Note: the PDK is modified. The flow below ran on ASAP7 with modified .lib files, in which the cells' delays, pin capacitances and power were randomly rescaled. The results are therefore not those of the original ASAP7. The other PDK files (.lef, .gds, wire RC) are unchanged.

## config.mk

```make
export PLATFORM = asap7
export DESIGN_NAME = acc_ctrl_unit
export DESIGN_NICKNAME = d
export VERILOG_FILES = /design/src/rtl/acc_ctrl_unit.sv
export SDC_FILE = /design/constraint.sdc
export NUM_CORES = 1
export LEC_CHECK = 0
export BC_NLDM_LIB_FILES = /design/modified/asap7sc7p5t_AO_RVT_FF_nldm_211120.lib /design/modified/asap7sc7p5t_INVBUF_RVT_FF_nldm_220122.lib /design/modified/asap7sc7p5t_OA_RVT_FF_nldm_211120.lib /design/modified/asap7sc7p5t_SIMPLE_RVT_FF_nldm_211120.lib /design/modified/asap7sc7p5t_SEQ_RVT_FF_nldm_220123.lib
export BUFFER_PORTS_ARGS = -buffer_cell BUFx3_ASAP7_75t_R
export CORE_MARGIN = 1.2
export CORE_UTILIZATION = 57
export CORNER = BC
export DETAILED_ROUTE_END_ITERATION = 8
export GPL_ROUTABILITY_DRIVEN = 0
export PLACE_DENSITY = 0.95
export SLEW_MARGIN = 0
export SYNTH_ARGS = -nofsm -noshare
export SYNTH_HDL_FRONTEND = slang
export SYNTH_SLANG_ARGS = --single-unit
export TNS_END_PERCENT = 20
```

## constraint.sdc

```tcl
# times in ps, capacitances in fF
create_clock -name clk -period 820 [get_ports clk]
set_clock_uncertainty 5 [all_clocks]
set_input_delay 41 -clock clk [delete_from_list [all_inputs] [get_ports clk]]
set_output_delay 41 -clock clk [all_outputs]
set_load 0.5 [all_outputs]
```

## src/rtl/acc_ctrl_unit.sv

```systemverilog
// acc_ctrl_unit: two-cycle FETCH/EXEC sequencer that owns the accumulator,
// program counter and zero flag, and drives the ALU and register file.
module acc_ctrl_unit #(
  parameter int PC_W  = 8,
  parameter int RF_AW = 4
) (
  input  logic             clk,
  input  logic             reset,
  input  logic             start,
  input  logic [8:0]       instr_in,
  output logic [PC_W-1:0]  pc_out,
  output logic [RF_AW-1:0] rf_addr,
  input  logic [7:0]       rf_rdata,
  output logic             rf_we,
  output logic [7:0]       rf_wdata,
  output logic [8:0]       alu_op,
  output logic [7:0]       alu_acc,
  input  logic [7:0]       alu_rslt,
  input  logic             alu_zero,
  output logic             done
);

  typedef enum logic [1:0] {S_IDLE, S_FETCH, S_EXEC, S_HALT} state_t;

  localparam logic [2:0] OP_SUB = 3'd1;

  state_t          state, state_nxt;
  logic [8:0]      ir;
  logic [7:0]      acc;
  logic            zflag;
  logic [PC_W-1:0] pc;

  // Instruction class decode, all from the latched IR
  logic is_alu, is_lda, is_sta, is_bz, is_halt, is_ldi;
  assign is_alu  = ~ir[8];
  assign is_lda  = ir[8] && (ir[7:6] == 2'b00);
  assign is_sta  = ir[8] && (ir[7:6] == 2'b01);
  assign is_bz   = ir[8] && (ir[7:6] == 2'b10);
  assign is_halt = ir[8] && (ir[7:6] == 2'b11) &&  ir[5];
  assign is_ldi  = ir[8] && (ir[7:6] == 2'b11) && !ir[5];

  // Branch offset is a signed 6-bit field; wrap falls out of PC_W-bit add
  logic [PC_W-1:0] br_off;
  assign br_off = {{(PC_W-6){ir[5]}}, ir[5:0]};

  assign pc_out   = pc;
  assign rf_wdata = acc;
  assign alu_acc  = acc;

  // State register
  always_ff @(posedge clk or posedge reset) begin
    if (reset) state <= S_IDLE;
    else       state <= state_nxt;
  end

  // Next-state logic; HALT is terminal until reset
  always_comb begin
    state_nxt = state;
    case (state)
      S_IDLE:  if (start) state_nxt = S_FETCH;
      S_FETCH: state_nxt = S_EXEC;
      S_EXEC:  state_nxt = is_halt ? S_HALT : S_FETCH;
      S_HALT:  state_nxt = S_HALT;
      default: state_nxt = S_IDLE;
    endcase
  end

  // Outputs: only EXEC drives the ALU/RF, straight from IR so they are
  // stable for the whole cycle; reset drops rf_we immediately
  always_comb begin
    rf_we   = 1'b0;
    rf_addr = '0;
    alu_op  = '0;
    done    = 1'b0;
    case (state)
      S_EXEC: begin
        if (is_alu) begin
          alu_op  = {6'b0, ir[7:5]};
          rf_addr = RF_AW'(ir[4:1]);
        end else if (is_lda) begin
          rf_addr = RF_AW'(ir[3:0]);
        end else if (is_sta) begin
          rf_addr = RF_AW'(ir[3:0]);
          rf_we   = 1'b1;
        end
      end
      S_HALT:  done = 1'b1;
      default: ;
    endcase
  end

  // Datapath: latch IR in FETCH, commit results and advance pc in EXEC
  always_ff @(posedge clk or posedge reset) begin
    if (reset) begin
      ir    <= '0;
      acc   <= '0;
      zflag <= 1'b0;
      pc    <= '0;
    end else begin
      case (state)
        S_FETCH: ir <= instr_in;
        S_EXEC: begin
          if (is_alu) begin
            // SUB only sets the flag; everything else writes back
            if (ir[7:5] == OP_SUB) zflag <= alu_zero;
            else                   acc   <= alu_rslt;
          end else if (is_lda) begin
            acc <= rf_rdata;
          end else if (is_ldi) begin
            acc <= {3'b000, ir[4:0]};
          end
          // zflag is sticky across branches; offset 0 spins in place
          if (is_bz && zflag) pc <= pc + br_off;
          else if (!is_halt)  pc <= pc + PC_W'(1);
        end
        default: ;
      endcase
    end
  end

endmodule

```

## asap7_excerpts/config.mk

```make
# From asap7/config.mk (excerpt)
# The design's config.mk overrides what is set with ?=.
export DONT_USE_CELLS          = *x1p*_ASAP7* *xp*_ASAP7*
export DONT_USE_CELLS          += SDF* ICG*
export IO_PLACER_H             ?= M4
export IO_PLACER_V             ?= M5
export PLACE_DENSITY ?= 0.60
export MIN_ROUTING_LAYER       ?= M2
export MIN_CLK_ROUTING_LAYER   ?= M4
export MAX_ROUTING_LAYER       ?= M7
```

## asap7_excerpts/tech.lef

```lef
# From asap7/lef/asap7_tech_1x_201209.lef (excerpt)
LAYER M2
  TYPE ROUTING ;
  DIRECTION HORIZONTAL ;
  WIDTH 0.018 ;
  PITCH 0.045 0.036 ;
END M2
LAYER M3
  TYPE ROUTING ;
  DIRECTION VERTICAL ;
  PITCH 0.036 ;
  WIDTH 0.018 ;
END M3
LAYER M4
  TYPE ROUTING ;
  DIRECTION HORIZONTAL ;
  PITCH 0.048 ;
  WIDTH 0.024 ;
END M4
LAYER M5
  TYPE ROUTING ;
  DIRECTION VERTICAL ;
  PITCH 0.048 ;
  WIDTH 0.024 ;
END M5
LAYER M6
  TYPE ROUTING ;
  DIRECTION HORIZONTAL ;
  PITCH 0.064 ;
  WIDTH 0.032 ;
END M6
LAYER M7
  TYPE ROUTING ;
  DIRECTION VERTICAL ;
  PITCH 0.064 ;
  WIDTH 0.032 ;
  TYPE ROUTING ;
  DIRECTION VERTICAL ;
END M7
# From asap7/lef/asap7sc7p5t_28_R_1x_220121a.lef (excerpt)
SITE asap7sc7p5t
  CLASS CORE ;
  SIZE 0.054 BY 0.270 ;
END asap7sc7p5t
```

## asap7_excerpts/setRC.tcl

```tcl
# From asap7/setRC.tcl (excerpt)
# kohm/um and fF/um, for estimates until the routed wires are extracted.
set_layer_rc -layer M2 -resistance 4.62311E-02 -capacitance 1.84542E-01
set_layer_rc -layer M3 -resistance 3.63251E-02 -capacitance 1.53955E-01
set_layer_rc -layer M4 -resistance 2.03083E-02 -capacitance 1.89434E-01
set_layer_rc -layer M5 -resistance 1.93005E-02 -capacitance 1.71593E-01
set_layer_rc -layer M6 -resistance 1.18619E-02 -capacitance 1.76146E-01
set_layer_rc -layer M7 -resistance 1.25311E-02 -capacitance 1.47030E-01
set_wire_rc -signal -resistance 3.23151E-02 -capacitance 1.73323E-01
set_wire_rc -clock -resistance 5.13971E-02 -capacitance 1.44549E-01
```

## asap7_excerpts/modified/cells.lib

```liberty
/* modified .lib (not the original values) */
/* Excerpt of the modified library that the flow read. Cells: for some kinds of gate, the type with
   the most total area after synthesis of the first run. It also covers part of the worst setup path
   after layout of the first run. Some of that path's arcs have their delay table, with only the
   index points near the path's slews and loads. Where several tables fit an arc's edges, the
   slowest sets its delay; tables that set no delay on this path are left out. The other tables are
   samples, cut to their first index points. Units and nominal conditions, the same in each file,
   are given once. Other cells, attributes and tables are omitted. */
/* /design/modified/asap7sc7p5t_AO_RVT_FF_nldm_211120.lib (modified) */
library (asap7sc7p5t_AO_RVT_FF_nldm_211120) {
  delay_model : table_lookup;
  capacitive_load_unit (1,ff);
  leakage_power_unit : "1pW";
  time_unit : "1ps";
  voltage_unit : "1V";
  nom_voltage : 0.77;
  lu_table_template (delay_template_7x7_x1) {
    variable_1 : input_net_transition;
    variable_2 : total_output_net_capacitance;
  }
  cell (AO21x1_ASAP7_75t_R) {
    area : 0.08748;
    leakage_power () {
      value : 101.699;
    }
    pin (Y) {
      direction : output;
      function : "(A1 * A2) + (B)";
      max_capacitance : 46.08;
    }
    pin (A1) {
      direction : input;
      capacitance : 0.489806;
    }
    pin (A2) {
      direction : input;
      capacitance : 0.500997;
    }
    pin (B) {
      direction : input;
      capacitance : 0.501226;
    }
  }
  cell (AO221x1_ASAP7_75t_R) {
    area : 0.1458;
    pin (Y) {
      direction : output;
      function : "(A1 * A2) + (B1 * B2) + (C)";
      max_capacitance : 46.08;
      timing () {
        related_pin : "B1";
        timing_sense : positive_unate;
        timing_type : combinational;
        when : "(A1 * !A2 * B2 * !C)";
        cell_rise (delay_template_7x7_x1) {
          index_1 ("10, 20, 40");
          index_2 ("0.72, 1.44");
          values ( \
            "16.2793, 18.5905", \
            "18.7775, 21.0819", \
            "22.3712, 24.72" \
          );
        }
      }
    }
    pin (A1) {
      direction : input;
      capacitance : 0.414274;
    }
    pin (A2) {
      direction : input;
      capacitance : 0.387267;
    }
    pin (B1) {
      direction : input;
      capacitance : 0.450644;
    }
    pin (B2) {
      direction : input;
      capacitance : 0.424693;
    }
    pin (C) {
      direction : input;
      capacitance : 0.422185;
    }
  }
}
/* /design/modified/asap7sc7p5t_INVBUF_RVT_FF_nldm_220122.lib (modified) */
library (asap7sc7p5t_INVBUF_RVT_FF_nldm_211120) {
  lu_table_template (delay_template_7x7_x1) {
    variable_1 : input_net_transition;
    variable_2 : total_output_net_capacitance;
  }
  power_lut_template (power_template_7x7_x1) {
    variable_1 : input_transition_time;
    variable_2 : total_output_net_capacitance;
  }
  cell (BUFx2_ASAP7_75t_R) {
    area : 0.0729;
    leakage_power () {
      value : 166.129;
    }
    pin (Y) {
      direction : output;
      function : "A";
      max_capacitance : 92.16;
      timing () {
        related_pin : "A";
        timing_sense : positive_unate;
        timing_type : combinational;
        cell_rise (delay_template_7x7_x1) {
          index_1 ("5, 10");
          index_2 ("1.44, 2.88");
          values ( \
            "12.833, 15.1458", \
            "14.375, 16.6819" \
          );
        }
      }
      internal_power () {
        related_pin : "A";
        rise_power (power_template_7x7_x1) {
          index_1 ("5, 10");
          index_2 ("1.44, 2.88");
          values ( \
            "0.121666, 0.127218", \
            "0.118024, 0.122859" \
          );
        }
      }
    }
    pin (A) {
      direction : input;
      capacitance : 0.519338;
    }
  }
  cell (INVx1_ASAP7_75t_R) {
    area : 0.04374;
    leakage_power () {
      value : 40.4441;
    }
    pin (Y) {
      direction : output;
      function : "!A";
      max_capacitance : 46.08;
      timing () {
        related_pin : "A";
        timing_sense : negative_unate;
        timing_type : combinational;
        cell_rise (delay_template_7x7_x1) {
          index_1 ("40, 80");
          index_2 ("1.44, 2.88, 5.76, 11.52");
          values ( \
            "14.0014, 19.511, 27.8538, 41.7514", \
            "18.9191, 26.2635, 37.495, 54.3211" \
          );
        }
      }
    }
    pin (A) {
      direction : input;
      capacitance : 0.526461;
    }
  }
}
/* /design/modified/asap7sc7p5t_OA_RVT_FF_nldm_211120.lib (modified) */
library (asap7sc7p5t_OA_RVT_FF_nldm_211120) {
  lu_table_template (delay_template_7x7_x1) {
    variable_1 : input_net_transition;
    variable_2 : total_output_net_capacitance;
  }
  power_lut_template (power_template_7x7_x1) {
    variable_1 : input_transition_time;
    variable_2 : total_output_net_capacitance;
  }
  cell (OA21x2_ASAP7_75t_R) {
    area : 0.10206;
    leakage_power () {
      value : 132.6;
    }
    pin (Y) {
      direction : output;
      function : "(A1 * B) + (A2 * B)";
      max_capacitance : 92.16;
      timing () {
        related_pin : "A1";
        timing_sense : positive_unate;
        timing_type : combinational;
        cell_rise (delay_template_7x7_x1) {
          index_1 ("5, 10, 20");
          index_2 ("1.44, 2.88, 5.76");
          values ( \
            "21.6187, 25.1166, 31.1082", \
            "23.6388, 27.1375, 33.1244", \
            "27.5118, 30.9745, 36.9492" \
          );
        }
      }
      internal_power () {
        related_pin : "B";
        when : "(!A1 * A2)";
        rise_power (power_template_7x7_x1) {
          index_1 ("5, 10, 20");
          index_2 ("1.44, 2.88");
          values ( \
            "0.156981, 0.164246", \
            "0.152715, 0.159498", \
            "0.149277, 0.15413" \
          );
        }
      }
    }
    pin (A1) {
      direction : input;
      capacitance : 0.469951;
    }
    pin (A2) {
      direction : input;
      capacitance : 0.492852;
    }
    pin (B) {
      direction : input;
      capacitance : 0.483604;
    }
  }
}
/* /design/modified/asap7sc7p5t_SIMPLE_RVT_FF_nldm_211120.lib (modified) */
library (asap7sc7p5t_SIMPLE_RVT_FF_nldm_250407) {
  lu_table_template (delay_template_7x7) {
    variable_1 : input_net_transition;
    variable_2 : total_output_net_capacitance;
  }
  cell (AND2x2_ASAP7_75t_R) {
    area : 0.08748;
    cell_leakage_power : 80.4228;
    leakage_power () {
      value : 80.4228;
    }
    pin (Y) {
      direction : output;
      function : "(A * B)";
      max_capacitance : 92.16;
    }
    pin (A) {
      direction : input;
      capacitance : 0.576838;
    }
    pin (B) {
      direction : input;
      capacitance : 0.588551;
    }
  }
  cell (AND5x1_ASAP7_75t_R) {
    area : 0.11664;
    pin (Y) {
      direction : output;
      function : "(A * B * C * D * E)";
      max_capacitance : 368.64;
      timing () {
        related_pin : "C";
        timing_sense : positive_unate;
        timing_type : combinational;
        cell_rise (delay_template_7x7) {
          index_1 ("20, 40, 80, 160");
          index_2 ("5.76, 11.52");
          values ( \
            "70.6601, 95.9621", \
            "75.1967, 100.584", \
            "81.8476, 107.617", \
            "91.3938, 117.193" \
          );
        }
      }
    }
    pin (A) {
      direction : input;
      capacitance : 0.577097;
    }
    pin (B) {
      direction : input;
      capacitance : 0.53146;
    }
    pin (C) {
      direction : input;
      capacitance : 0.530019;
    }
    pin (D) {
      direction : input;
      capacitance : 0.52969;
    }
    pin (E) {
      direction : input;
      capacitance : 0.571613;
    }
  }
  cell (FAx1_ASAP7_75t_R) {
    area : 0.20412;
    cell_leakage_power : 132.341;
    leakage_power () {
      value : 132.341;
    }
    pin (CON) {
      direction : output;
      function : "(!A * !B) + (!A * !CI) + (!B * !CI)";
      max_capacitance : 46.08;
      timing () {
        related_pin : "B";
        timing_sense : negative_unate;
        timing_type : combinational;
        when : "(A * !CI)";
        cell_fall (delay_template_7x7) {
          index_1 ("5, 10");
          index_2 ("1.44, 2.88");
          values ( \
            "23.8755, 33.1096", \
            "26.1034, 35.3887" \
          );
        }
      }
    }
    pin (SN) {
      direction : output;
      function : "(A * B * !CI) + (A * !B * CI) + (!A * B * CI) + (!A * !B * !CI)";
      max_capacitance : 46.08;
    }
    pin (A) {
      direction : input;
      capacitance : 1.67549;
    }
    pin (B) {
      direction : input;
      capacitance : 1.83842;
    }
    pin (CI) {
      direction : input;
      capacitance : 1.35406;
    }
  }
  cell (NAND2x1_ASAP7_75t_R) {
    area : 0.08748;
    cell_leakage_power : 67.9112;
    leakage_power () {
      value : 67.9112;
    }
    pin (Y) {
      direction : output;
      function : "(!A) + (!B)";
      max_capacitance : 46.08;
      timing () {
        related_pin : "A";
        timing_sense : negative_unate;
        timing_type : combinational;
        cell_rise (delay_template_7x7) {
          index_1 ("5, 10");
          index_2 ("0.72, 1.44");
          values ( \
            "8.76308, 11.0256", \
            "10.6152, 12.8913" \
          );
        }
      }
    }
    pin (A) {
      direction : input;
      capacitance : 1.00345;
    }
    pin (B) {
      direction : input;
      capacitance : 1.00491;
    }
  }
  cell (NOR2x1_ASAP7_75t_R) {
    area : 0.08748;
    cell_leakage_power : 61.9284;
    leakage_power () {
      value : 61.9284;
    }
    pin (Y) {
      direction : output;
      function : "(!A * !B)";
      max_capacitance : 46.08;
    }
    pin (A) {
      direction : input;
      capacitance : 0.980496;
    }
    pin (B) {
      direction : input;
      capacitance : 0.993771;
    }
  }
  cell (NOR3x1_ASAP7_75t_R) {
    area : 0.16038;
    pin (Y) {
      direction : output;
      function : "(!A * !B * !C)";
      max_capacitance : 46.08;
      timing () {
        related_pin : "B";
        timing_sense : negative_unate;
        timing_type : combinational;
        cell_fall (delay_template_7x7) {
          index_1 ("20, 40");
          index_2 ("0.72, 1.44");
          values ( \
            "18.8658, 22.1421", \
            "24.2375, 28.4094" \
          );
        }
      }
    }
    pin (A) {
      direction : input;
      capacitance : 1.29171;
    }
    pin (B) {
      direction : input;
      capacitance : 1.25684;
    }
    pin (C) {
      direction : input;
      capacitance : 1.22148;
    }
  }
  cell (OR2x2_ASAP7_75t_R) {
    area : 0.08748;
    pin (Y) {
      direction : output;
      function : "(A) + (B)";
      max_capacitance : 92.16;
      timing () {
        related_pin : "A";
        timing_sense : positive_unate;
        timing_type : combinational;
        cell_rise (delay_template_7x7) {
          index_1 ("10, 20, 40");
          index_2 ("1.44, 2.88, 5.76");
          values ( \
            "16.6366, 19.1033, 23.4711", \
            "19.7252, 22.1918, 26.548", \
            "24.2007, 26.7161, 31.1315" \
          );
        }
      }
    }
    pin (A) {
      direction : input;
      capacitance : 0.38466;
    }
    pin (B) {
      direction : input;
      capacitance : 0.383268;
    }
  }
  cell (OR3x1_ASAP7_75t_R) {
    area : 0.08748;
    cell_leakage_power : 104.114;
    leakage_power () {
      value : 104.114;
    }
    pin (Y) {
      direction : output;
      function : "(A) + (B) + (C)";
      max_capacitance : 46.08;
    }
    pin (A) {
      direction : input;
      capacitance : 0.437976;
    }
    pin (B) {
      direction : input;
      capacitance : 0.410835;
    }
    pin (C) {
      direction : input;
      capacitance : 0.433;
    }
  }
  cell (TIEHIx1_ASAP7_75t_R) {
    area : 0.04374;
    cell_leakage_power : 1.17619;
    leakage_power () {
      value : 1.17619;
    }
    pin (H) {
      direction : output;
      function : "1";
    }
  }
  cell (XNOR2x2_ASAP7_75t_R) {
    area : 0.16038;
    cell_leakage_power : 297.924;
    leakage_power () {
      value : 297.924;
    }
    pin (Y) {
      direction : output;
      function : "(A * B) + (!A * !B)";
      max_capacitance : 92.16;
      timing () {
        related_pin : "A";
        timing_sense : non_unate;
        timing_type : combinational;
        cell_rise (delay_template_7x7) {
          index_1 ("5, 10");
          index_2 ("1.44, 2.88");
          values ( \
            "21.3574, 23.6928", \
            "22.5474, 24.8884" \
          );
        }
      }
    }
    pin (A) {
      direction : input;
      capacitance : 0.974016;
    }
    pin (B) {
      direction : input;
      capacitance : 0.912906;
    }
  }
}
/* /design/modified/asap7sc7p5t_SEQ_RVT_FF_nldm_220123.lib (modified) */
library (asap7sc7p5t_SEQ_RVT_FF_nldm_220123) {
  lu_table_template (delay_template_7x7) {
    variable_1 : input_net_transition;
    variable_2 : total_output_net_capacitance;
  }
  power_lut_template (passive_power_template_7x1) {
    variable_1 : input_transition_time;
  }
  cell (DFFASRHQNx1_ASAP7_75t_R) {
    area : 0.37908;
    leakage_power () {
      value : 209.738;
    }
    pin (QN) {
      direction : output;
      function : "IQN";
      max_capacitance : 46.08;
      timing () {
        related_pin : "CLK";
        timing_sense : non_unate;
        timing_type : rising_edge;
        cell_fall (delay_template_7x7) {
          index_1 ("20, 40");
          index_2 ("2.88, 5.76, 11.52, 23.04");
          values ( \
            "50.5881, 60.1227, 75.4999, 102.926", \
            "54.6843, 64.2266, 79.6132, 107.073" \
          );
        }
      }
    }
    pin (CLK) {
      direction : input;
      capacitance : 0.447805;
      internal_power () {
        when : "(!D * !RESETN * !SETN * !QN)";
        rise_power (passive_power_template_7x1) {
          index_1 ("5, 10");
          values ( \
            "0.237495, 0.234059" \
          );
        }
      }
    }
    pin (D) {
      direction : input;
      capacitance : 0.554852;
    }
    pin (RESETN) {
      direction : input;
      capacitance : 0.714589;
    }
    pin (SETN) {
      direction : input;
      capacitance : 1.03637;
    }
    ff (IQN,IQNN) {
      clear : "!SETN";
      clocked_on : "CLK";
      next_state : "!D";
      preset : "!RESETN";
    }
  }
}
```

The following results are with the modified .lib, not the original.
* Use of the excerpt's cells after synthesis of the first run
** Cells by type
- DFFASRHQNx1 :: count 28, area 10.614 µm²
- BUFx2 :: count 27, area 1.968 µm²
- OA21x2 :: count 18, area 1.837 µm²
- AO21x1 :: count 18, area 1.575 µm²
- OR3x1 :: count 16, area 1.400 µm²
- XNOR2x2 :: count 8, area 1.283 µm²
- INVx1 :: count 28, area 1.225 µm²
- AND2x2 :: count 13, area 1.137 µm²
- NOR2x1 :: count 10, area 0.875 µm²
- NAND2x1 :: count 9, area 0.787 µm²
- AO221x1 :: count 5, area 0.729 µm²
- OR2x2 :: count 8, area 0.700 µm²
- FAx1 :: count 1, area 0.204 µm²
- NOR3x1 :: count 1, area 0.160 µm²
- AND5x1 :: count 1, area 0.117 µm²
- TIEHIx1 :: count 1, area 0.044 µm²
- other types (20) :: count 42, area 5.190 µm²
- total :: count 234, area 29.845 µm²

* Slew, load and delay along the final worst setup path of the first run
Extracted parasitics: loads include the wires, and delays are computed at the effective capacitance, not at the whole load.
** Launch
- Path kind :: register to register
- Clock arrival at the launching flip-flop :: 35.7 ps
** Arcs
- DFFASRHQNx1 :: pins CLK -> QN, transitions rise -> fall, input wire delay 0.0 ps, slew at the input 29.8 ps, load capacitance 7.16 fF, cell delay 65.3 ps
- INVx1 :: pins A -> Y, transitions fall -> rise, input wire delay 1.1 ps, slew at the input 49.0 ps, load capacitance 7.17 fF, cell delay 33.3 ps
- AND5x1 :: pins C -> Y, transitions rise -> rise, input wire delay 0.2 ps, slew at the input 47.9 ps, load capacitance 1.42 fF, cell delay 57.3 ps
- OR2x2 :: pins B -> Y, transitions rise -> rise, input wire delay 0.1 ps, slew at the input 26.7 ps, load capacitance 1.87 fF, cell delay 20.8 ps
- FAx1 :: pins B -> CON, transitions rise -> fall, input wire delay 0.1 ps, slew at the input 10.0 ps, load capacitance 2.67 fF, cell delay 34.0 ps
- INVx1 :: pins A -> Y, transitions fall -> rise, input wire delay 0.1 ps, slew at the input 56.9 ps, load capacitance 2.07 fF, cell delay 18.8 ps
- AO221x1 :: pins B1 -> Y, transitions rise -> rise, input wire delay 0.2 ps, slew at the input 23.5 ps, load capacitance 0.53 fF, cell delay 18.8 ps
- AO21x1 :: pins B -> Y, transitions rise -> rise, input wire delay 0.0 ps, slew at the input 8.1 ps, load capacitance 1.50 fF, cell delay 12.0 ps
- OR2x2 :: pins A -> Y, transitions rise -> rise, input wire delay 0.1 ps, slew at the input 11.4 ps, load capacitance 1.23 fF, cell delay 16.7 ps
- AND5x2 :: pins D -> Y, transitions rise -> rise, input wire delay 0.1 ps, slew at the input 7.6 ps, load capacitance 2.32 fF, cell delay 49.0 ps
- AND4x1 :: pins D -> Y, transitions rise -> rise, input wire delay 0.2 ps, slew at the input 23.0 ps, load capacitance 1.31 fF, cell delay 40.9 ps
- NOR3x1 :: pins B -> Y, transitions rise -> fall, input wire delay 0.2 ps, slew at the input 22.2 ps, load capacitance 0.59 fF, cell delay 18.9 ps
** End of the path
- Arrival time :: 423.7 ps
- Data required time :: 848.4 ps
- Setup slack :: 424.7 ps

The following results are with the modified .lib, not the original.
==> results of run 1 <==
report_power, final:
part           switching, W  leakage, nW  internal (W)
Clock             0.0000140        0.249    0.00000273
Combinational     0.0000542         23.9     0.0000638
Sequential        0.0000311         3.63     0.0000582
sequential cells by signal, indices dropped and copies added, names as in the netlist:
| signal | cells |
|---|---|
| pc_out | 8 |
| alu_acc | 8 |
| zflag | 1 |
| ir | 9 |
| state | 2 |
cells in the final DEF, fill, tap and decap left out:
cell type | netlist | layout
DFFASRHQNx1 | 28 | 28
FAx1 | 1 | 1
BUFx2 | 27 | 3
OA21x2 | 18 | 18
AO21x1 | 18 | 18
AO221x1 | 5 | 5
OR2x6 | 1 | 1
AND3x1 | 5 | 5
AOI22x1 | 1 | 1
AND5x2 | 1 | 1
OR4x1 | 7 | 7
OA211x2 | 8 | 8
AND2x2 | 13 | 13
XNOR2x2 | 8 | 8
AND4x1 | 2 | 2
OA31x2 | 1 | 1
XOR2x2 | 1 | 1
TIEHIx1 | 1 | 28
TIELOx1 | 1 | 6
OR5x1 | 1 | 1
NAND2x1 | 9 | 9
XNOR2x1 | 1 | 1
AO22x1 | 1 | 1
AO32x1 | 1 | 1
MAJx2 | 1 | 1
OAI21x1 | 2 | 2
NOR2x1 | 10 | 10
AND5x1 | 1 | 1
OR3x1 | 16 | 16
NOR3x1 | 1 | 1
BUFx3 | 1 | 61
OR2x2 | 8 | 8
INVx1 | 28 | 28
OA22x2 | 1 | 1
OAI22x1 | 4 | 4
path summary, 6_finish.rpt:
kind                            startpoint        end  slack [ps]
worst max-delay path                 ir[8]  pc_out[6]         425
worst min-delay path                 start   state[0]           5
worst max register to register       ir[8]  pc_out[6]         425
worst min register to register    state[0]   state[1]          39
max in group asynchronous            reset      ir[8]         758
min in group asynchronous            reset  pc_out[3]          27
logic make-up (layout without fill, tap and decap cells):
group / Yosys count / in the layout / synth area share, %
other: 2 / 34 / 0.293
buffers and inverters: 57 / 92 / 11.5
AOI/OAI and AO/OA: 60 / 60 / 22.3
DFF: 28 / 28 / 35.6
and+or+nand+nor: 75 / 75 / 23.8
xor gates and xnor gates: 10 / 10 / 5.42
adders and majority gates: 2 / 2 / 1.12
layer usage:
layer  global-route usage (%)  part of all wire [%]
M2                       16.5                    32
M3                       16.8                    48
M4                       2.61                    12
M5                       3.52                   8.1
M6                          0                     0
M7                          0                     0
worst max-delay path: stages (launching register included):
cell and delay [ps]:
DFFASRHQNx1 65, INVx1 33, AND5x1 57, OR2x2 21, FAx1 34, INVx1 19, AO221x1 19, AO21x1 12
OR2x2 17, AND5x2 49, AND4x1 41, NOR3x1 19
stage by stage:
| stage | power [W] | hold WS, ps | cells |
|---|---|---|---|
| finish | 0.000224 | 4.65 | 353 |
| global route | 0.000236 | 3.12 | 353 |
| CTS | 0.000225 | 5.04 | 353 |
| detailed placement | 0.000208 | 40.3 | 350 |
| global placement | 0.000206 | 39.1 | 350 |
| floorplan | 0.000183 | 36.9 | 266 |
cell type report:
type | instances | share of cell area, %
well taps | 52 | 4.20
multi-input cells | 147 | 43.5
clock buffers | 3 | 0.606
flip-flops and latches | 28 | 29.4
repair buffers | 61 | 14.8
tie cells | 34 | 4.12
inverters | 28 | 3.39
==> flow_metrics.py, run 1 <==
metrics = {
    "cts": {
        "clock-root-buffer": "BUFx2",
        "postCtsHoldBufs": 0,
        "clk_latency_ps": 37,
        "cts_resized": 0,
        "cts_setup_buffers": 0,
        "cts_max_path_buffers": 2,
        "cts_buffers": 3,
        "cts.htree.levels": 1,
        "clock-sinks": 28,
        "cts_tree": "built",
        "clkTransAtPathRegs_ps": 33,
    },
    "timing": {
        "finalHoldViolations": 0,
        "clock.fmax_mhz": 2530,
        "rsz0062_at_grt": "false",
        "min_period_ps": 395,
        "drv_slew": 0,
        "relSlewSlack_pct": 56.3,
        "timing.setup.tns_ps": 0,
        "worst_pin_slew_ps": 140,
        "post-route-period-util_pct": 48.2,
        "setup_viol": 0,
        "setup_slack_ps": 425,
    },
    "detailed_routing": {
        "wl_per_cell_um": 1.71,
        "m3_length_um": 289,
        "routed_wl_um": 604,
        "post-route-drc-count": 0,
        "wl_m4_um": 73,
        "antenna_left": 0,
        "num_vias": 2330,
        "drt_iter0_markers": 56,
        "via_per_inst": 6.60,
        "drt-pass1-iter-count": 4,
        "wl_m2_um": 192,
    },
    "synth": {
        "syn-cell-area_um2": 29.8,
        "yosys-top-cells-count": "28 x DFFASRHQNx1, 28 x INVx1, 27 x BUFx2",
        "synth.area.top_cells": "DFFASRHQNx1 36%, BUFx2 6.6%, OA21x2 6.2%, AO21x1 5.3%, OR3x1 4.7%",
        "synth.avg_cell_area_um2": 0.128,
        "postSynthCellCount": 234,
        "ys_seq_area_share_pct": 35.6,
        "synth.yosys.warnings": 1,
        "yosysUniqueCellTypes": 36,
        "synth_top_area_share_pct": 35.6,
        "ys.flop_type": "DFFASRHQNx1",
        "synthArstFlopShare_pct": 100,
        "ys_ff_latch": 28,
        "synth_top_area_cell": "DFFASRHQNx1",
    },
    "floorplanning": {
        "die_area_um2": 92.9,
        "num_rows": 26,
        "fp.dieH_um": 9.64,
        "start_util_pct": 59.2,
        "dieWidth_um": 9.64,
        "ios": 68,
        "core_um2": 50.4,
    },
    "setup_path": {
        "worstSetupEndpointType": "register",
        "worstPathMaxFanout": 12,
        "worst_r2r_path_depth": 11,
        "arrival_ps": 424,
        "worstPathRequired_ps": 848,
        "start_kind": "register",
        "worstSetupPathType": "register to register",
    },
    "place": {
        "io_buffers": 61,
        "place_hpwl_um": 487,
        "dp_worst_setup_slack_ps": 429,
        "placed_area_um2": 35.9,
    },
    "layout": {
        "multi_input_area_um2": 15.7,
        "fin_util_pct": 71.6,
        "drive_gt1_share_pct": 41.5,
        "antennaDiodeCount": 0,
        "nFillCells": 269,
        "nets": 333,
        "register_area_um2": 10.6,
        "area_growth_pct": 21.0,
        "final_area_um2": 36.1,
    },
    "global_route": {
        "grt_max_degree": 29,
        "overflow": 0,
        "grt_pass1_wl_um": 970,
        "grt_pass1_vias": 2207,
        "globalRouteTotalUtil_pct": 8.09,
    },
    "worst_hold_path": {
        "min_path_cells": 2,
        "hp-class": "primary input to register",
    },
    "power_and_ir_drop": {
        "ir_worst_vdd_v": 0.00188,
        "leakagePower_nw": 27.8,
        "pwr_density_cell_mw_per_mm2": 6200,
    },
    "job": {
        "cap_viol_max_count": 0,
    },
    "status": {
        "status": "finished, final reports clean",
    },
}
Power figures use the tool's default switching activity.
==> inputs of run 2 (changes only) <==
Settings changed: CORE_UTILIZATION 57 to 48, PLACE_DENSITY 0.95 to 0.9.
Clock period 820 ps to 330 ps, I/O delays scaled along.
The following results are with the modified .lib, not the original.
==> run 2 against run 1 <==
Cell area is 8.6% higher. Final cell count is 11% higher. Critical path depth stayed put. Count of clock-buffer cells in the layout is 1 higher. Non-clock buffer count is 33 higher. Worst hold slack worse by 3.5 ps. Worst setup slack worse by 420 ps. Die area is 14% higher. Flip-flop and latch count stayed put. Sequential power is 120% higher. Critical path type unchanged. Critical endpoint unchanged. Highest routed layer unchanged.
==> flow_metrics.py, run 2 (synthesis results as in run 1) <==
metrics = {
    "global_route": {
        "grt_max_degree": 29,
        "globalRouteTotalUtil_pct": 7.65,
        "overflow": 0,
        "grt_pass1_wl_mm": 1.09,
        "grt_pass1_vias": 2400,
    },
    "timing": {
        "relSlewSlack_pct": 55.2,
        "drv_slew": 0,
        "clock.fmax_mhz": 3070,
        "min_period_ps": 325,
        "setup_slack_ps": 4.50,
        "setup_viol": 0,
        "finalHoldViolations": 0,
        "rsz0062_at_grt": "true",
        "post-route-period-util_pct": 98.6,
        "worst_pin_slew_ps": 143,
    },
    "setup_path": {
        "start_kind": "register",
        "r2r-start": "zflag",
        "startpoint": "zflag",
        "worstSetupEndpointType": "register",
        "arrival_ps": 355,
        "worstSetupPathType": "register to register",
        "worstPathMaxFanout": 3,
        "worstPathRequired_ps": 359,
    },
    "detailed_routing": {
        "via_per_inst": 6.45,
        "wl_m2_um": 231,
        "post-route-drc-count": 0,
        "routed_wl_um": 680,
        "drt_iter0_markers": 33,
        "antenna_left": 0,
        "wl_per_cell_um": 1.74,
        "num_vias": 2520,
        "m3_length_um": 344,
        "wl_m4_um": 58,
        "drt-pass1-iter-count": 4,
    },
    "floorplanning": {
        "num_rows": 28,
        "ios": 68,
        "fp.dieH_um": 10.3,
        "core_um2": 59.2,
        "start_util_pct": 50.4,
        "die_area_um2": 106,
        "dieWidth_um": 10.3,
    },
    "place": {
        "dp_worst_setup_slack_ps": 2.31,
        "io_buffers": 61,
        "place_hpwl_um": 524,
        "dp.cells": 364,
    },
    "layout": {
        "drive_gt1_share_pct": 48.4,
        "nFillCells": 313,
        "top_register": "ir",
        "final_cell_mix": "76 x BUFx3, 28 x DFFASRHQNx1, 28 x TIEHIx1",
        "final-instance-count-excl-fill": 391,
        "multi_input_area_um2": 15.9,
        "nets": 366,
        "largest_reg_flops": 9,
        "final_common_cell": "BUFx3",
        "area_growth_pct": 31.5,
        "register_area_um2": 10.6,
        "antennaDiodeCount": 0,
    },
    "cts": {
        "cts_buffers": 3,
        "cts_max_path_buffers": 2,
        "cts_tree": "built",
        "clock-root-buffer": "BUFx2",
        "clkTransAtPathRegs_ps": 32,
        "clk_latency_ps": 37,
        "cts.htree.levels": 1,
        "clock-sinks": 28,
    },
    "worst_hold_path": {
        "hp-class": "primary input to register",
        "worstHoldStart": "instr_in[4]",
    },
    "job": {
        "cap_viol_max_count": 0,
    },
    "status": {
        "status": "finished, final reports clean",
    },
    "power_and_ir_drop": {
        "leakagePower_nw": 31.9,
        "pwr_density_cell_mw_per_mm2": 15400,
        "ir_worst_vdd_v": 0.00333,
    },
}
==> run 2: worst paths after layout <==
path	endpoint	slack, ps	cells after the start
hold / removal	ir[4]	1	3
setup reg to reg	pc_out[6]	5	11
min in group asynchronous	pc_out[7]	2	2
hold reg to reg	state[1]	41	1
setup / recovery	pc_out[6]	5	11
max in group asynchronous	alu_acc[0]	291	2
==> run 2: layout make-up <==
type                       instances  area share (%)
multi-input combinational        147            40.5
tie                               34            3.79
timing repair buffer              94            20.3
sequential                        28            27.1
clock buffer                       4            1.00
inverter                          28            3.20
tap                               56            4.16
==> run 2: stage by stage <==
stage	utilization [%]	TNS [ps]	power, W	hold slack (ps)	area, um^2
floorplan	-	-15.1	0.000459	12.4	31.4
global placement	62.6	0	0.000535	23.3	37.1
detailed placement	62.6	0	0.000544	23.3	37.1
CTS	65.0	0	0.000598	0.193	38.5
global route	66.3	-6.77	0.000634	0.198	39.2
finish	66.3	0	0.000606	1.18	39.2
==> run 2: repair_timing <==
action	in CTS	in global routing
endpoints found under the setup margin	1	1
hold buffers	13	5
pin swaps	0	8
setup buffers	1	4
gates resized for setup	0	1
hold endpoints to repair	12	5
==> run 2: layer usage <==
layer	track usage, %	up-vias	part of all wire (%)
M1	-	944	-
M2	14.9	1365	34
M3	16.3	168	51
M4	2.19	43	8.5
M5	3.74	0	6.8
M6	0	0	0
M7	0	-	0
==> run 2: worst max-delay path, cell delays in order (launching register included) <==
cell and delay (ps):
DFFASRHQNx1 46, INVx1 11, AND5x2 48, OR2x2 19, FAx1 26, INVx1 17, AO221x1 17, AO21x1 12
OR2x2 16, AND5x2 48, AND4x1 42, NOR3x1 15
==> run 2: report_power, final <==
part / switching (W) / internal, W / total [W]
Clock: 0.0000356 / 0.0000141 / 0.0000497
Combinational: 0.000178 / 0.000181 / 0.000359
Sequential: 0.0000528 / 0.000145 / 0.000197
Total: 0.000266 / 0.000339 / 0.000606
==> inputs of run 3 (changes only) <==
Settings changed: CELL_PAD_IN_SITES_DETAIL_PLACEMENT set to 0, CELL_PAD_IN_SITES_GLOBAL_PLACEMENT set to 1, CORE_UTILIZATION 48 to 37.
The following results are with the modified .lib, not the original.
==> run 3 against run 2 <==
Non-clock buffer count fell by 1. Cell area rose by 0.11%. Register-to-register slack about the same. Total power is 2.1% lower. Flip-flop and latch count unchanged. Core utilization down 15 points. Worst hold slack gained 1.6 ps. Final cell count rose by 1.5%. Critical path depth unchanged. Highest routed layer unchanged.
==> flow_metrics.py, run 3 (synthesis results as in run 1) <==
metrics = {
    "layout": {
        "area_growth_pct": 31.6,
        "drive_gt1_share_pct": 48.0,
        "nFillCells": 433,
        "fin_util_pct": 51.0,
        "largest_reg_flops": 9,
        "final-instance-count-excl-fill": 397,
        "top_register": "ir",
        "final_cell_mix": "75 x BUFx3, 28 x DFFASRHQNx1, 28 x TIEHIx1",
        "nets": 365,
        "final_common_cell": "BUFx3",
        "antennaDiodeCount": 0,
    },
    "cts": {
        "cts_buffers": 3,
        "clkTransAtPathRegs_ps": 29,
        "cts_tree": "built",
        "clock-sinks": 28,
        "clk_latency_ps": 36,
        "clock-root-buffer": "BUFx2",
        "cts.htree.levels": 1,
        "cts_max_path_buffers": 2,
    },
    "detailed_routing": {
        "post-route-drc-count": 0,
        "wl_per_cell_um": 1.66,
        "drt-pass1-iter-count": 4,
        "via_per_inst": 5.97,
        "antenna_left": 0,
        "num_vias": 2372,
        "routed_wl_um": 660,
        "drt_iter0_markers": 85,
    },
    "timing": {
        "setup_slack_ps": 4.99,
        "clock.fmax_mhz": 3080,
        "rsz0062_at_grt": "true",
        "min_period_ps": 325,
        "relSlewSlack_pct": 56.9,
        "finalHoldViolations": 0,
        "setup_viol": 0,
        "drv_slew": 0,
        "timing.setup.tns_ps": 0,
        "post-route-period-util_pct": 98.5,
        "worst_pin_slew_ps": 138,
    },
    "setup_path": {
        "worstReg2RegEnd": "pc_out[6]",
        "worstSetupPathType": "register to register",
        "start_kind": "register",
        "worstPathMaxFanout": 3,
        "startpoint": "ir[8]",
        "worstPathRequired_ps": 356,
        "r2r-start": "ir[8]",
        "critPathCapture": "pc_out[6]",
        "worst_r2r_path_depth": 11,
        "r2r_slack_ps": 5,
        "arrival_ps": 351,
        "worstSetupEndpointType": "register",
    },
    "global_route": {
        "overflow": 0,
        "grt_max_degree": 29,
        "grt_pass1_wl_mm": 1.00,
        "grt_pass1_vias": 2176,
        "globalRouteTotalUtil_pct": 6.08,
    },
    "floorplanning": {
        "num_rows": 32,
        "core_um2": 77.0,
        "dieWidth_um": 11.4,
        "start_util_pct": 38.8,
        "ios": 68,
        "fp.dieH_um": 11.4,
        "die_area_um2": 130,
    },
    "job": {
        "cap_viol_max_count": 0,
    },
    "worst_hold_path": {
        "hp-class": "primary input to register",
        "min_path_cells": 3,
    },
    "status": {
        "status": "finished, final reports clean",
    },
    "place": {
        "dp_worst_setup_slack_ps": 6.05,
        "io_buffers": 61,
        "dp.cells": 372,
        "place_hpwl_um": 528,
    },
    "power_and_ir_drop": {
        "pwr_density_cell_mw_per_mm2": 15100,
        "leakagePower_nw": 31.7,
        "p_total_w": 0.000593,
        "ir_worst_vdd_v": 0.00393,
    },
}
==> run 3: changes by cell type in the layout (fill, tap and decap cells not counted) <==
| cell | before | now |
|---|---|---|
| BUFx8 | 1 | 0 |
| BUFx3 | 76 | 75 |
| BUFx6f | 0 | 1 |
| BUFx2 | 21 | 20 |
==> run 3: repair_timing <==
item / CTS / global route
setup endpoints to repair: 0 / 1
setup buffers: 0 / 5
resized for setup: 0 / 2
hold buffers: 11 / 6
hold endpoints to repair: 10 / 6
==> run 3: stage by stage <==
stage	hold slack (ps)	area [um^2]
2_1_floorplan	12.4	31.4
3_3_place_gp	22.9	37.3
3_5_place_dp	23.2	37.3
4_1_cts	0.706	38.3
5_1_grt	0.0131	39.3
6_report	2.79	39.3
==> run 3: cell type report <==
| cell class | instances | area, um^2 | area share, % |
|---|---|---|---|
| clock buffers | 3 | 0.219 | 0.557 |
| inverters | 28 | 1.25 | 3.19 |
| multi-input cells | 147 | 15.9 | 40.5 |
| flip-flops and latches | 28 | 10.6 | 27.0 |
| well taps | 64 | 1.87 | 4.75 |
| tie cells | 34 | 1.49 | 3.79 |
| repair buffers | 93 | 7.95 | 20.2 |
==> run 3: worst min path at each step <==
stage               slack [ps]         from         end
finish                       3  instr_in[5]       ir[5]
floorplan                   12        start    state[0]
global placement            23        start    state[0]
global route              0.01  instr_in[3]       ir[3]
CTS                        0.7  alu_rslt[7]  alu_acc[7]
detailed placement          23        start    state[0]
==> run 3: worst max-delay path, cell delays in order, from the launching register on <==
cell	delay, ps
DFFASRHQNx1	50
INVx2	9
AND5x2	46
OR2x2	20
FAx1	25
BUFx3	22
NAND2x1	8
AO21x1	15
OR2x2	16
AND5x2	47
AND4x1	41
NOR3x1	15
==> run 3: where the power goes <==
part | leakage (nW) | internal [W] | switching [W]
Sequential | 3.63 | 0.000145 | 0.0000540
Combinational | 27.8 | 0.000182 | 0.000174
Clock | 0.249 | 0.00000676 | 0.0000318
==> run 3: per-layer routing <==
layer	wire (um)	track usage, %	share of wire (%)	up-vias
M6	0	0	0	0
M1	-	-	-	942
M2	230	12.9	35	1231
M7	0	0	0	-
M4	71	2.10	11	44
M3	317	12.5	48	155
M5	39	1.97	5.9	0
